===== config.mk =====
export PLATFORM = ihp-sg13g2
export DESIGN_NAME = manual_state_ctrl
export DESIGN_NICKNAME = d
export VERILOG_FILES = /design/src/rtl/manual_state_ctrl.sv
export SDC_FILE = /design/constraint.sdc
export NUM_CORES = 1
export LEC_CHECK = 0
export ABC_AREA = 1
export BUFFER_PORTS_ARGS = -buffer_cell sg13g2_buf_1
export CORE_ASPECT_RATIO = 1.1
export CORE_MARGIN = 20
export CORE_UTILIZATION = 45
export DETAILED_ROUTE_END_ITERATION = 16
export GPL_TIMING_DRIVEN = 0
export PLACE_DENSITY = 0.66
export SYNTH_ARGS = -nofsm -noshare
export SYNTH_HDL_FRONTEND = slang
export SYNTH_SLANG_ARGS = --single-unit

===== constraint.sdc =====
create_clock -name clk -period 4.4 [get_ports clk]
set_input_delay 0.22 -clock clk [delete_from_list [all_inputs] [get_ports clk]]
set_output_delay 0.22 -clock clk [all_outputs]
set_load 0.01 [all_outputs]

===== src/rtl/manual_state_ctrl.sv =====
// Car state register block: power-button sequencing, idle auto-off,
// turn-indicator blinking and a seconds-of-motion odometer.
module manual_state_ctrl #(
   parameter int unsigned SEC_CYCLES  = 100_000_000,
   parameter int unsigned HOLD_CYCLES = 100_000_000,
   parameter int unsigned IDLE_CYCLES = 1_000_000_000,
   parameter int unsigned BLINK_HALF  = 50_000_000
) (
   input  logic        clk,
   input  logic        rst,
   input  logic        power_btn,
   input  logic        next_power,
   input  logic [1:0]  next_state,
   input  logic [3:0]  next_moving_state,
   input  logic        turn_left_req,
   input  logic        turn_right_req,
   output logic        power,
   output logic [1:0]  state,
   output logic [3:0]  moving_state,
   output logic        turn_left_led,
   output logic        turn_right_led,
   output logic [13:0] mileage
);

   typedef enum logic [1:0] {
      ST_NSTART = 2'b00,
      ST_START  = 2'b01,
      ST_MOVING = 2'b10
   } car_state_e;

   localparam int unsigned HOLD_W  = $clog2(HOLD_CYCLES + 1);
   localparam int unsigned IDLE_W  = $clog2(IDLE_CYCLES + 1);
   localparam int unsigned BLINK_W = $clog2(BLINK_HALF + 1);
   localparam int unsigned SEC_W   = $clog2(SEC_CYCLES + 1);
   localparam int unsigned MILE_W  = 14;
   localparam logic [MILE_W-1:0] MILEAGE_MAX = MILE_W'(9999);

   logic                power_q, power_d;
   car_state_e          state_q, state_d;
   logic [3:0]          mov_q, mov_d;
   logic                btn_prev_q;
   logic [HOLD_W-1:0]   hold_q, hold_d;
   logic [IDLE_W-1:0]   idle_q, idle_d;
   logic [BLINK_W-1:0]  blink_cnt_q, blink_cnt_d;
   logic                blink_q, blink_d;
   logic                led_l_q, led_l_d;
   logic                led_r_q, led_r_d;
   logic [SEC_W-1:0]    sec_q, sec_d;
   logic [MILE_W-1:0]   mileage_q, mileage_d;

   logic btn_edge_c, off_c, power_on_c, moving_c;

   // Next-state logic for power/state, timers, LEDs and odometer
   always_comb begin
      power_d     = power_q;
      state_d     = state_q;
      mov_d       = mov_q;
      hold_d      = '0;
      idle_d      = '0;
      blink_cnt_d = '0;
      blink_d     = 1'b0;
      led_l_d     = 1'b0;
      led_r_d     = 1'b0;
      sec_d       = sec_q;
      mileage_d   = mileage_q;

      btn_edge_c = power_btn & ~btn_prev_q;
      off_c      = power_q & (btn_edge_c | ~next_power |
                              (idle_q >= IDLE_W'(IDLE_CYCLES)));
      power_on_c = ~power_q & (hold_q >= HOLD_W'(HOLD_CYCLES));
      moving_c   = power_q & (state_q == ST_MOVING) & (mov_q != 4'b0000);

      if (!power_q) begin
         state_d = ST_NSTART;
         mov_d   = 4'b0000;
         if (power_on_c) begin
            power_d = 1'b1;
         end else if (power_btn) begin
            hold_d = hold_q + HOLD_W'(1);
         end
      end else if (off_c) begin
         // All off causes collapse into one identical shutdown
         power_d = 1'b0;
         state_d = ST_NSTART;
         mov_d   = 4'b0000;
      end else begin
         power_d = 1'b1;
         state_d = (next_state == 2'b11) ? ST_NSTART : car_state_e'(next_state);
         mov_d   = next_moving_state;
         idle_d  = (state_q == ST_NSTART) ? idle_q + IDLE_W'(1) : '0;
         if (blink_cnt_q == BLINK_W'(BLINK_HALF - 1)) begin
            blink_cnt_d = '0;
            blink_d     = ~blink_q;
         end else begin
            blink_cnt_d = blink_cnt_q + BLINK_W'(1);
            blink_d     = blink_q;
         end
         led_l_d = turn_left_req  & blink_q;
         led_r_d = turn_right_req & blink_q;
      end

      // Odometer keeps its fraction across stops and power-off
      if (moving_c) begin
         if (sec_q == SEC_W'(SEC_CYCLES - 1)) begin
            sec_d     = '0;
            mileage_d = (mileage_q == MILEAGE_MAX) ? '0 : mileage_q + MILE_W'(1);
         end else begin
            sec_d = sec_q + SEC_W'(1);
         end
      end
   end

   always_ff @(posedge clk) begin
      if (rst) begin
         power_q     <= 1'b0;
         state_q     <= ST_NSTART;
         mov_q       <= 4'b0000;
         btn_prev_q  <= 1'b0;
         hold_q      <= '0;
         idle_q      <= '0;
         blink_cnt_q <= '0;
         blink_q     <= 1'b0;
         led_l_q     <= 1'b0;
         led_r_q     <= 1'b0;
         sec_q       <= '0;
         mileage_q   <= '0;
      end else begin
         power_q     <= power_d;
         state_q     <= state_d;
         mov_q       <= mov_d;
         btn_prev_q  <= power_btn;
         hold_q      <= hold_d;
         idle_q      <= idle_d;
         blink_cnt_q <= blink_cnt_d;
         blink_q     <= blink_d;
         led_l_q     <= led_l_d;
         led_r_q     <= led_r_d;
         sec_q       <= sec_d;
         mileage_q   <= mileage_d;
      end
   end

   assign power          = power_q;
   assign state          = state_q;
   assign moving_state   = mov_q;
   assign turn_left_led  = led_l_q;
   assign turn_right_led = led_r_q;
   assign mileage        = mileage_q;

endmodule


==> summary.md, run 1 <==
| Metric | Value |
|---|---|
| Status | finished with violations |
| Violated checks | fanout limit |
| Setup TNS | 0 ns |
| WL final | between 15 and 20 mm |
| Fraction of layout cells with a size suffix above 1 | 0.0740 |
| Routed Metal2 length | roughly 10 mm |
| Worst relative slew slack | 0.902 |
| Crit path kind | reg -> reg |
| GP Congestion | 0.486 |
| Register bit total from synthesis | 135 |
| WP data required | roughly 4.7 ns |
| Routed Antenna Nets | 0 |
| Max clock buf depth | 3 |
| Ys Warns | 1 |
| Die width | ~190 µm |
| Post-synth top cells | dfrbpq_1, nor2_1, inv_1 |
| Pwr Total | ~3.2 mW |
| Core area | between 20,000 and 25,000 µm² |
| WP data arrival | 2.57 ns |
| Routed wire length on Metal4 | approximately 130 µm |
| Maximum VDD drop | 0.00452 V |
| RSZ-0062 raised after global routing | false |
| CTS root buf | buf_8 |
| Fin crit period | 2.32 ns |
| Drt drc | 0 |
| Htree depth | 5 |
| Post-synthesis sequential area ratio | 0.570 |
| Die Ht | roughly 210 µm |
| # setup viols final | 0 |
| Post-CTS Setup Bufs | 0 |
| CTS Sinks | roughly 140 |
| Mapped Avg Cell Area | between 15 and 20 µm² |
| Fmax achieved | 431 MHz |
| Max-fanout violation count | 1 |
| Crit Path Max Fanout | 7 |
| Total area of sequential cells | ~6600 µm² |
| Metal3 wire length | 6.78 mm |
| Total grt overflow | 0 |
| Starting Density | 0.467 |
| Post-synth cell types | 30 |
| Vias in the first global route | about 5,100 |
| Ant. Diodes | 0 |
| Num CTS Buffers | 49 |
| Worst Hold Class | in -> reg |
| CTS tree | built |
| Util after Layout | 0.587 |
| Crit start category | flip-flop |
| Mapped Cells | between 700 and 800 |
| Synth area leaders | dfrbpq_1, nor2_1, nor3_1 |
| Post-CTS sizing | 0 |
| Fin crit share | 0.527 |
| First-pass GRT wire length | between 20 and 30 mm |
| I/O pins | 35 |
| Die ar. | a little over 40,000 µm² |
| Well Taps | 0 |
| Filler instances | between 1,000 and 1,500 |
| Post-DP HPWL | 13.0 mm |
| Mapped cell area | ~12,000 µm² |
| CTS Hold Bufs | 6 |
| Maxcap violations | 0 |
| Final nets | 994 |
| Most common cell in the netlist | dfrbpq_1 |
| Initial DRC count | 120 |
| Hold Fails Final Rpt | 0 |
| Total Routing Usage GR | 0.0624 |
| Rows | 43 |
| Total leakage power | 708 nW |
| Slew at the pin closest to its max-slew limit | about 0.25 ns |
| Largest net degree at the start of global routing | 17 |
| Synth area leader | dfrbpq_1 |
| Area share of the largest cell type after synthesis | 0.570 |
| Worst-Skew Late Latency | 0.37 ns |
| DR vias/cell | between 5 and 6 |
| Drt first pass iters | 4 |
| Final Skew | approximately 0.0074 ns |
| Area grow syn2layout | 25.7% |
| WL per Instance | about 18 µm |
| Initial antenna violation count | 0 |
| Pwr dens | 220 nW/µm² |
| Max Slew Vio Count | 0 |
| Clk slew on worst S/H paths | around 0.03 ns |
| Crit path capture type | flip-flop |
| Via count | 4,946 |
| I/O Buffers | 34 |
| Top FF cell, synth | dfrbpq_1 |
| Area occupied by multi-input gates | approximately 4200 µm² |
==> cells in the final DEF (no fill, tap or decap), types with 11 or more instances in the layout <==
| cell type | synthesis | final |
|---|---|---|
| buf_1 | 12 | 60 |
| buf_16 | 0 | 16 |
| nand3_1 | 27 | 27 |
| nand4_1 | 15 | 15 |
| tiehi | 1 | 135 |
| dfrbpq_1 | 135 | 135 |
| nand2_1 | 68 | 68 |
| nor3_2 | 11 | 11 |
| o21ai_1 | 15 | 15 |
| buf_8 | 0 | 33 |
| nor2b_1 | 22 | 22 |
| nor2_1 | 123 | 123 |
| nor3_1 | 96 | 96 |
| inv_1 | 119 | 126 |
| a21oi_1 | 34 | 34 |
==> registers in the layout (all words and copies together) (netlist names), 2 cells and up <==
| register | cells |
|---|---|
| sec_q | 27 |
| idle_q | 30 |
| mileage | 14 |
| blink_cnt_q | 26 |
| state | 2 |
| hold_q | 27 |
| moving_state | 4 |
==> logic make-up (layout without fill, tap and decap cells) <==
group | count (synthesis) | count (layout) | synth area share
AND/OR/NAND/NOR | 412 | 412 | 0.311
AO/OA/AOI/OAI | 52 | 52 | 0.0421
flip-flops | 135 | 135 | 0.570
buffers and inverters | 133 | 244 | 0.0648
other | 1 | 135 | 0.000626
XOR/XNOR | 9 | 9 | 0.0113
==> final cells by class <==
class,instances,share of cell area
Clock inverter,7,0.00261
Inverter,120,0.0450
Tie cell,135,0.0672
Multi-Input combinational cell,473,0.290
Sequential cell,135,0.454
Timing Repair Buffer,55,0.0318
Buffer,13,0.00660
Clock buffer,49,0.103
==> worst max-delay path, cell delays in order, from the launching register on <==
cell      delay [ns]
dfrbpq_1        0.20
nand2_2         0.08
nor3_2          0.12
nand4_1         0.23
nor3_2          0.16
nand4_1         0.24
nor3_2          0.23
nand3_1         0.21
nor3_2          0.15
nand3_1         0.18
nor3_2          0.18
nand2_1         0.08
nand2b_1        0.05
nor2b_2         0.09
==> per-layer routing <==
metal / vias up / global-route usage / part of all wire
Metal2: 2061 / 0.167 / 0.60
Metal1: 2858 / - / -
Metal4: 0 / 0 / 0.0075
Metal3: 27 / 0.0915 / 0.39
Metal5: - / 0 / 0
==> path summary, 6_finish.rpt <==
kind                                   from                   endpoint  slack [ns]  depth (start not counted)
setup / recovery       idle_q[0]$_SDFF_PP0_      idle_q[28]$_SDFF_PP0_        2.08                         13
hold / removal                next_state[1]        state[1]$_SDFF_PP0_        0.02                          3
setup reg to reg       idle_q[0]$_SDFF_PP0_      idle_q[28]$_SDFF_PP0_        2.08                         13
hold reg to reg   blink_cnt_q[0]$_SDFF_PP0_  blink_cnt_q[0]$_SDFF_PP0_        0.26                          1
==> per-stage QoR <==
| step | setup slack (ns) | hold WS (ns) | cell area (µm²) | instances |
|---|---|---|---|---|
| detailed placement | 2.07 | 0.260 | 12900 | 924 |
| CTS | 2.06 | 0.00495 | 14600 | 986 |
| global placement | 2.06 | 0.257 | 12800 | 910 |
| floorplan | 2.45 | 0.246 | 12600 | 876 |
| finish | 2.08 | 0.0217 | 14600 | 987 |
| global route | 1.72 | 0.00835 | 14600 | 987 |
==> report_power, final <==
group | total (mW) | internal, mW | switching [mW]
sequential | 1.67 | 1.66 | 0.000404
combinational | 0.0314 | 0.00834 | 0.0230
clock | 1.52 | 1.08 | 0.435
total | 3.21 | 2.75 | 0.459
Power figures use the tool's default switching activity.
==> run 2: changes to the inputs <==
==> constraint.sdc (replaced) <==
create_clock -name clk -period 2.2 [get_ports clk]
set_input_delay 0.11 -clock clk [delete_from_list [all_inputs] [get_ports clk]]
set_output_delay 0.11 -clock clk [all_outputs]
set_load 0.01 [all_outputs]
==> run 2 against run 1 <==
Compared with the run above:
- the flow still finishes with violations (fanout limit)
- sequential cell count unchanged
- largest power group unchanged
- routed wire length up 4.6%
- die area unchanged
- highest routed layer unchanged
- register-to-register slack worse by 1.9 ns
- fmax up 15%
==> summary.md, run 2 (same netlist as run 1, synthesis figures left out) <==
| Metric | Value |
|---|---|
| Status | finished with violations |
| Violated checks | fanout limit |
| Internal power | 5.51 mW (+100%) |
| Crit path kind | reg -> reg |
| Fraction of layout cells with a size suffix above 1 | 0.101 (+0.0271) |
| Drt drc | 0 (unchanged) |
| Crit. Startpoint | state[1]$_SDFF_PP0_ |
| Util after Layout | 0.612 (+0.0246) |
| Switching power total | 0.925 mW (+100%) |
| Largest regs | idle_q x30, hold_q x27, sec_q x27 |
| Crit start category | flip-flop |
| GP Congestion | 0.486 (unchanged) |
| Final Skew | 0.00756 ns (+0.000126 ns) |
| Area grow syn2layout | 30.9% |
| Worst-Skew Late Latency | 0.37 ns (about the same) |
| Reg2reg end | sec_q[4]$_SDFFE_PP0P_ |
| DP Worst Slack | -0.132 ns (-2.20 ns) |
| Post-DP HPWL | 13.0 mm (unchanged) |
| Fin crit period | 2.02 ns (-0.300 ns) |
| Logic pwr share | 0.010 (about the same) |
| Most common cell after layout, fill and taps aside | tiehi |
| Htree depth | 5 (unchanged) |
| Clock power frac | 0.472 (about the same) |
| Area occupied by multi-input gates | 4340 µm² (+2.8%) |
| Clk slew on worst S/H paths | 0.03 ns (about the same) |
| Largest net degree at the start of global routing | 17 (unchanged) |
| Total Routing Usage GR | 0.0630 (+0.000517) |
| Num CTS Buffers | 49 (unchanged) |
| I/O pins | 35 (unchanged) |
| Max Slew Vio Count | 0 (unchanged) |
| CTS Sinks | 135 (unchanged) |
| R2R Path Start | state[1]$_SDFF_PP0_ |
| WL final | 18.1 mm (+4.6%) |
| Worst relative slew slack | 0.911 (+0.00916) |
| Fin crit share | 0.918 (+0.391) |
| R2R depth | 23 (+10) |
| Hold path cells | 3 (unchanged) |
| Number of flip-flops in the largest register | 30 (unchanged) |
| Sw Share | 0.144 (+0.000935) |
| R2R Setup Slk | 0.18 ns (-1.90 ns) |
| CTS root buf | buf_8 |
| Maxcap violations | 0 (unchanged) |
| Filler instances | 1,331 (-1.8%) |
| DR vias/cell | 4.95 (-1.2%) |
| CTS tree | built |
| Crit path capture type | flip-flop |
| First-pass GRT wire length | 29.4 mm (+0.99%) |
| Die Ht | 208 µm (unchanged) |
| Slew at the pin closest to its max-slew limit | 0.224 ns (-0.0230 ns) |
| Worst Hold Class | in -> reg |
| WL per Instance | 17.2 µm (-1.6%) |
| Most frequent cells in the layout | tiehi, dfrbpq_1, inv_1 |
| Ant. Diodes | 0 (unchanged) |
| Via count | 5,195 (+5.0%) |
| Fmax achieved | 495 MHz (+15%) |
| Die ar. | 40,200 µm² (unchanged) |
| Initial antenna violation count | 0 (unchanged) |
| Top reg by flops | idle_q |
| Maximum VDD drop | 0.00886 V (+96%) |
| Hold endpoint | mileage[1]$_SDFFE_PP0P_ |
| Critical hold path startpoint | rst |
| Max-fanout violation count | 1 (unchanged) |
| Routed Antenna Nets | 0 (unchanged) |
| I/O Buffers | 34 (unchanged) |
| Starting Density | 0.467 (unchanged) |
| Rows | 43 (unchanged) |
| Well Taps | 0 (unchanged) |
| Final nets | 1,056 (+6.2%) |
| Total area of sequential cells | 6620 µm² (about the same) |
| Max clock buf depth | 3 (unchanged) |
| Layout Cells excl Fill | 1,049 (+6.3%) |
| Flop pwr share | 0.517 (about the same) |
| Crit Path Max Fanout | 3 (-4) |
| WP data required | 2.43 ns (-2.22 ns) |
| Hold Fails Final Rpt | 0 (unchanged) |
| # setup viols final | 0 (unchanged) |
| Final Worst Setup Slack | 0.180 ns (-1.90 ns) |
| Pwr dens | 424 nW/µm² (+92%) |
| Initial DRC count | 137 (+14%) |
| Hold slack | 0.0767 ns (+0.0550 ns) |
| Core area | 24,800 µm² (unchanged) |
| Vias in the first global route | 5,138 (+1.4%) |
| WP data arrival | 2.25 ns (-0.32 ns) |
| Die width | 193 µm (unchanged) |
| Drt first pass iters | 4 (unchanged) |
| Placed insts | 924 (unchanged) |
| Total leakage power | 676 nW (-4.4%) |
| Total grt overflow | 0 (unchanged) |
[run 2: cell count changes in the layout (fill, tap and decap cells not counted), moves of 2 or more]
cell | previous run | this run
nand2_2 | 1 | 16
nor2_1 | 123 | 121
dlygate4sd3_1 | 7 | 11
nor2_2 | 5 | 7
nand2_1 | 68 | 53
buf_1 | 60 | 115
nor2b_2 | 4 | 12
nor2b_1 | 22 | 14
buf_2 | 1 | 4
[run 2: layout make-up]
cell class | count | area share
Buffer | 12 | 0.00574
Inverter | 120 | 0.0431
Timing Repair Buffer | 118 | 0.0635
Clock buffer | 49 | 0.0991
Multi-Input combinational cell | 473 | 0.286
Tie cell | 135 | 0.0645
Clock inverter | 7 | 0.00251
Sequential cell | 135 | 0.436
[run 2: repair_timing]
item | 4_1_cts | 5_1_grt
hold buffers | 11 | 0
resized for setup | 9 | 24
pin swaps | 9 | 24
setup buffers | 10 | 49
endpoints found under the setup margin | 18 | 49
endpoints found under the hold margin | 9 | 0
gates cloned | 0 | 0
[run 2: worst max-delay path by stage]
| stage | to | cells past startpoint |
|---|---|---|
| 2_1_floorplan | idle_q[28]$_SDFF_PP0_ | 13 |
| 3_3_place_gp | idle_q[28]$_SDFF_PP0_ | 13 |
| 3_5_place_dp | idle_q[28]$_SDFF_PP0_ | 13 |
| 4_1_cts | sec_q[26]$_SDFFE_PP0P_ | 16 |
| 5_1_grt | sec_q[4]$_SDFFE_PP0P_ | 23 |
| 6_report | sec_q[4]$_SDFFE_PP0P_ | 23 |
[run 2: per-layer routing]
| layer | vias up | part of all wire | routed length (µm) | track usage |
|---|---|---|---|---|
| Metal4 | 0 | 0.018 | 330 | 0 |
| Metal5 | - | 0 | 0 | 0 |
| Metal3 | 57 | 0.38 | 6920 | 0.0919 |
| Metal1 | 2992 | - | - | - |
| Metal2 | 2146 | 0.60 | 10800 | 0.169 |
[run 2: critical path, cell delays in order (launching register included)]
cell and delay, ns:
dfrbpq_2 0.21, inv_1 0.04, nor3_1 0.09, and2_2 0.13, nand2_2 0.07, nor3_2 0.12
buf_1 0.09, buf_1 0.07, buf_1 0.07, buf_1 0.06, buf_1 0.07, buf_1 0.06
buf_1 0.06, buf_1 0.06, buf_1 0.07, buf_1 0.07, buf_1 0.06, buf_1 0.06
buf_1 0.06, buf_1 0.07, buf_1 0.07, buf_1 0.08, nor2_1 0.04, nor3_1 0.11
[run 2: stage by stage]
step           total power, mW  area [µm²]  setup TNS (ns)
2_1_floorplan             3.39       12600               0
3_3_place_gp              3.40       12800          -0.667
3_5_place_dp              3.41       12900          -0.791
4_1_cts                   6.47       14700               0
5_1_grt                   6.61       15200          -0.107
6_report                  6.44       15200               0
[run 2: power by group through the flow]
| stage | Combinational [mW] | Sequential [mW] | Clock, mW |
|---|---|---|---|
| floorplan | 0.0368 | 3.36 | 0 |
| detailed placement | 0.0523 | 3.36 | 0 |
| global route | 0.0766 | 3.33 | 3.21 |
| global placement | 0.0483 | 3.36 | 0 |
| finish | 0.0661 | 3.33 | 3.04 |
| CTS | 0.0636 | 3.33 | 3.08 |
==> run 3: changes to the inputs <==
--- a/config.mk
+++ b/config.mk
@@ -11,7 +11,6 @@
 export CORE_MARGIN = 20
 export CORE_UTILIZATION = 45
 export DETAILED_ROUTE_END_ITERATION = 16
-export GPL_TIMING_DRIVEN = 0
 export PLACE_DENSITY = 0.66
 export SYNTH_ARGS = -nofsm -noshare
 export SYNTH_HDL_FRONTEND = slang
==> constraint.sdc (replaced) <==
create_clock -name clk -period 2.4 [get_ports clk]
set_input_delay 0.12 -clock clk [delete_from_list [all_inputs] [get_ports clk]]
set_output_delay 0.12 -clock clk [all_outputs]
set_load 0.01 [all_outputs]
==> run 3 against run 2 <==
Compared with the run above:
- the flow still finishes with violations (fanout limit)
- largest power group unchanged
- clock skew up 0.00074 ns
- largest cell class unchanged
- global-route usage shrank 0.25 points
- highest routed layer is now Metal5
- setup slack improved by 0.094 ns
==> summary.md, run 3 (same netlist as run 1, synthesis figures left out) <==
| Metric | Value |
|---|---|
| Max-fanout violation count | 1 (unchanged) |
| Max Slew Vio Count | 0 (unchanged) |
| Area grow syn2layout | 26.6% |
| Routed Antenna Nets | 0 (unchanged) |
| Total grt overflow | 0 (unchanged) |
| CP endpoint | blink_cnt_q[23]$_SDFF_PP0_ |
| R2R Path Start | blink_cnt_q[0]$_SDFF_PP0_ |
| Core area | 24,800 µm² (unchanged) |
| DR vias/cell | 5.04 (+1.8%) |
| Die ar. | 40,200 µm² (unchanged) |
| Violated checks | fanout limit |
| Critical path's largest stage delay | 0.19 ns (-0.02 ns) |
| Via count | 5,007 (-3.6%) |
| Placed insts | 917 (-0.76%) |
| Post-route design area | 14,700 µm² (-3.3%) |
| Pwr dens | 402 nW/µm² (-5.2%) |
| Initial DRC count | 182 (+33%) |
| WP data required | 2.65 ns (+0.22 ns) |
| Worst relative slew slack | 0.877 (-0.0340) |
| Crit path kind | reg -> reg |
| Number of flip-flops in the largest register | 30 (unchanged) |
| Crit Path Max Fanout | 5 (+2) |
| Final nets | 1,000 (-5.3%) |
| Setup TNS | 0 ns (unchanged) |
| Rows | 43 (unchanged) |
| R2R depth | 17 (-26%) |
| CTS root buf | buf_8 |
| Fin crit share | 0.886 (-0.0325) |
| Fraction of layout cells with a size suffix above 1 | 0.0826 (-0.0185) |
| Crit. Startpoint | blink_cnt_q[0]$_SDFF_PP0_ |
| Reg2reg end | blink_cnt_q[23]$_SDFF_PP0_ |
| Initial antenna violation count | 0 (unchanged) |
| Pwr Total | 5.90 mW (-8.3%) |
| CTS Sinks | 135 (unchanged) |
| Max clock buf depth | 3 (unchanged) |
| Crit path capture type | flip-flop |
| Largest net degree at the start of global routing | 17 (unchanged) |
| Top reg by flops | idle_q |
| Util after Layout | 0.592 (-0.0201) |
| Starting Density | 0.467 (unchanged) |
| Highest-delay cell along the critical path | dfrbpq_1 |
| Die width | 193 µm (unchanged) |
| Maximum VDD drop | 0.00366 V (-59%) |
| RSZ-0062 raised after global routing | false |
| Most frequent cells in the layout | dfrbpq_1, tiehi, inv_1 |
| Clk slew on worst S/H paths | 0.03 ns (about the same) |
| Drt drc | 0 (unchanged) |
| Hold Fails Final Rpt | 0 (unchanged) |
| Fmax achieved | 470 MHz (-5.0%) |
| Maxcap violations | 0 (unchanged) |
| Status | finished with violations |
| Layout Cells excl Fill | 993 (-5.3%) |
| GP Congestion | 0.489 (+0.64%) |
| WL per Instance | 17.2 µm (-0.52%) |
| R2R Setup Slk | 0.27 ns (+0.09 ns) |
| I/O pins | 35 (unchanged) |
| CTS tree | built |
| Total Routing Usage GR | 0.0605 (-0.00248) |
| Die Ht | 208 µm (unchanged) |
| Ant. Diodes | 0 (unchanged) |
| WP data arrival | 2.37 ns (+0.12 ns) |
| I/O Buffers | 34 (unchanged) |
| # setup viols final | 0 (unchanged) |
| WL final | 17.0 mm (-5.8%) |
| Largest regs | idle_q x30, hold_q x27, sec_q x27 |
| DP Area | 12,900 µm² (-0.41%) |
| First-pass GRT wire length | 28.8 mm (-2.0%) |
| Slew at the pin closest to its max-slew limit | 0.309 ns (+0.0853 ns) |
| Worst Hold Class | in -> reg |
| Vias in the first global route | 5,187 (+0.95%) |
| Crit start category | flip-flop |
| Crit-path cells | nand2_1 > nor2b_2 > nand2_1 > nor2b_2 > nand2_1 > nor2_2 > nand2_1 > nor3_2 > nand3_1 > nor2b_2 > nand3_1 > nor2_2 > nand3_1 > nor3_2 > nand3_1 > nor2b_1 > nor2_1 |
| Drt first pass iters | 4 (unchanged) |
| Total leakage power | 703 nW (+4.0%) |
| Well Taps | 0 (unchanged) |
| Num CTS Buffers | 49 (unchanged) |
| Post-DP HPWL | 12.6 mm (-3.2%) |
| Final Skew | 0.00829 ns (+0.000736 ns) |
| Worst-Skew Late Latency | 0.37 ns (about the same) |
| Htree depth | 5 (unchanged) |
| Fin crit period | 2.13 ns (+0.106 ns) |
-- run 3: cell types whose count changed in the layout (fill, tap and decap cells not counted), sizes merged --
cell	delta
buf	-55
dlygate4sd3	-1
-- run 3: area by class of cell --
class                   instances  area, µm²
fillers                      1330      10100
flip-flops and latches        135       6610
multi-input cells             473       4260
clock buffers                  49       1500
tie cells                     135        980
inverters                     120        655
repair buffers                 74        628
clock inverters                 7       38.1
-- run 3: routing by layer --
metal	routed length (µm)	GRT usage	part of all wire	up-vias
Metal1	-	-	-	2874
Metal2	10000	0.155	0.59	2085
Metal3	6860	0.0941	0.40	46
Metal4	119	0	0.0070	2
Metal5	6	0	0.00035	-
-- run 3: what timing repair did --
action | 4_1_cts | 5_1_grt
setup buffers | 0 | 10
hold buffers | 10 | 0
endpoints found under the setup margin | 0 | 13
endpoints found under the hold margin | 9 | 0
gates resized for setup | 0 | 10
-- run 3: critical path, delay by kind of cell (launching register included) --
kind	cells	cell delay [ns]
flip-flops	1	0.19
AND/OR/NAND/NOR	17	1.79
-- run 3: metrics by stage --
stage	hold slack [ns]	worst slack, ns
final	0.0230	0.274
after global routing	0.0233	0.00836
after CTS	0.0128	0.183
after detailed placement	0.258	0.187
after global placement	0.254	0.204
after floorplan	0.179	0.454
-- run 3: worst min-delay path by stage --
stage	startpoint	to	cells after the start
after floorplan	next_state[0]	state[1]$_SDFF_PP0_	1
after global placement	next_state[0]	state[1]$_SDFF_PP0_	2
after detailed placement	hold_q[0]$_SDFF_PP0_	hold_q[0]$_SDFF_PP0_	1
after CTS	rst	sec_q[4]$_SDFFE_PP0P_	2
after global routing	rst	sec_q[4]$_SDFFE_PP0P_	2
final	rst	sec_q[4]$_SDFFE_PP0P_	2
-- run 3: power by group --
part           internal, mW  switching [mW]  total (mW)
combinational        0.0161          0.0413      0.0575
clock                  1.98           0.810        2.79
sequential             3.05        0.000599        3.05
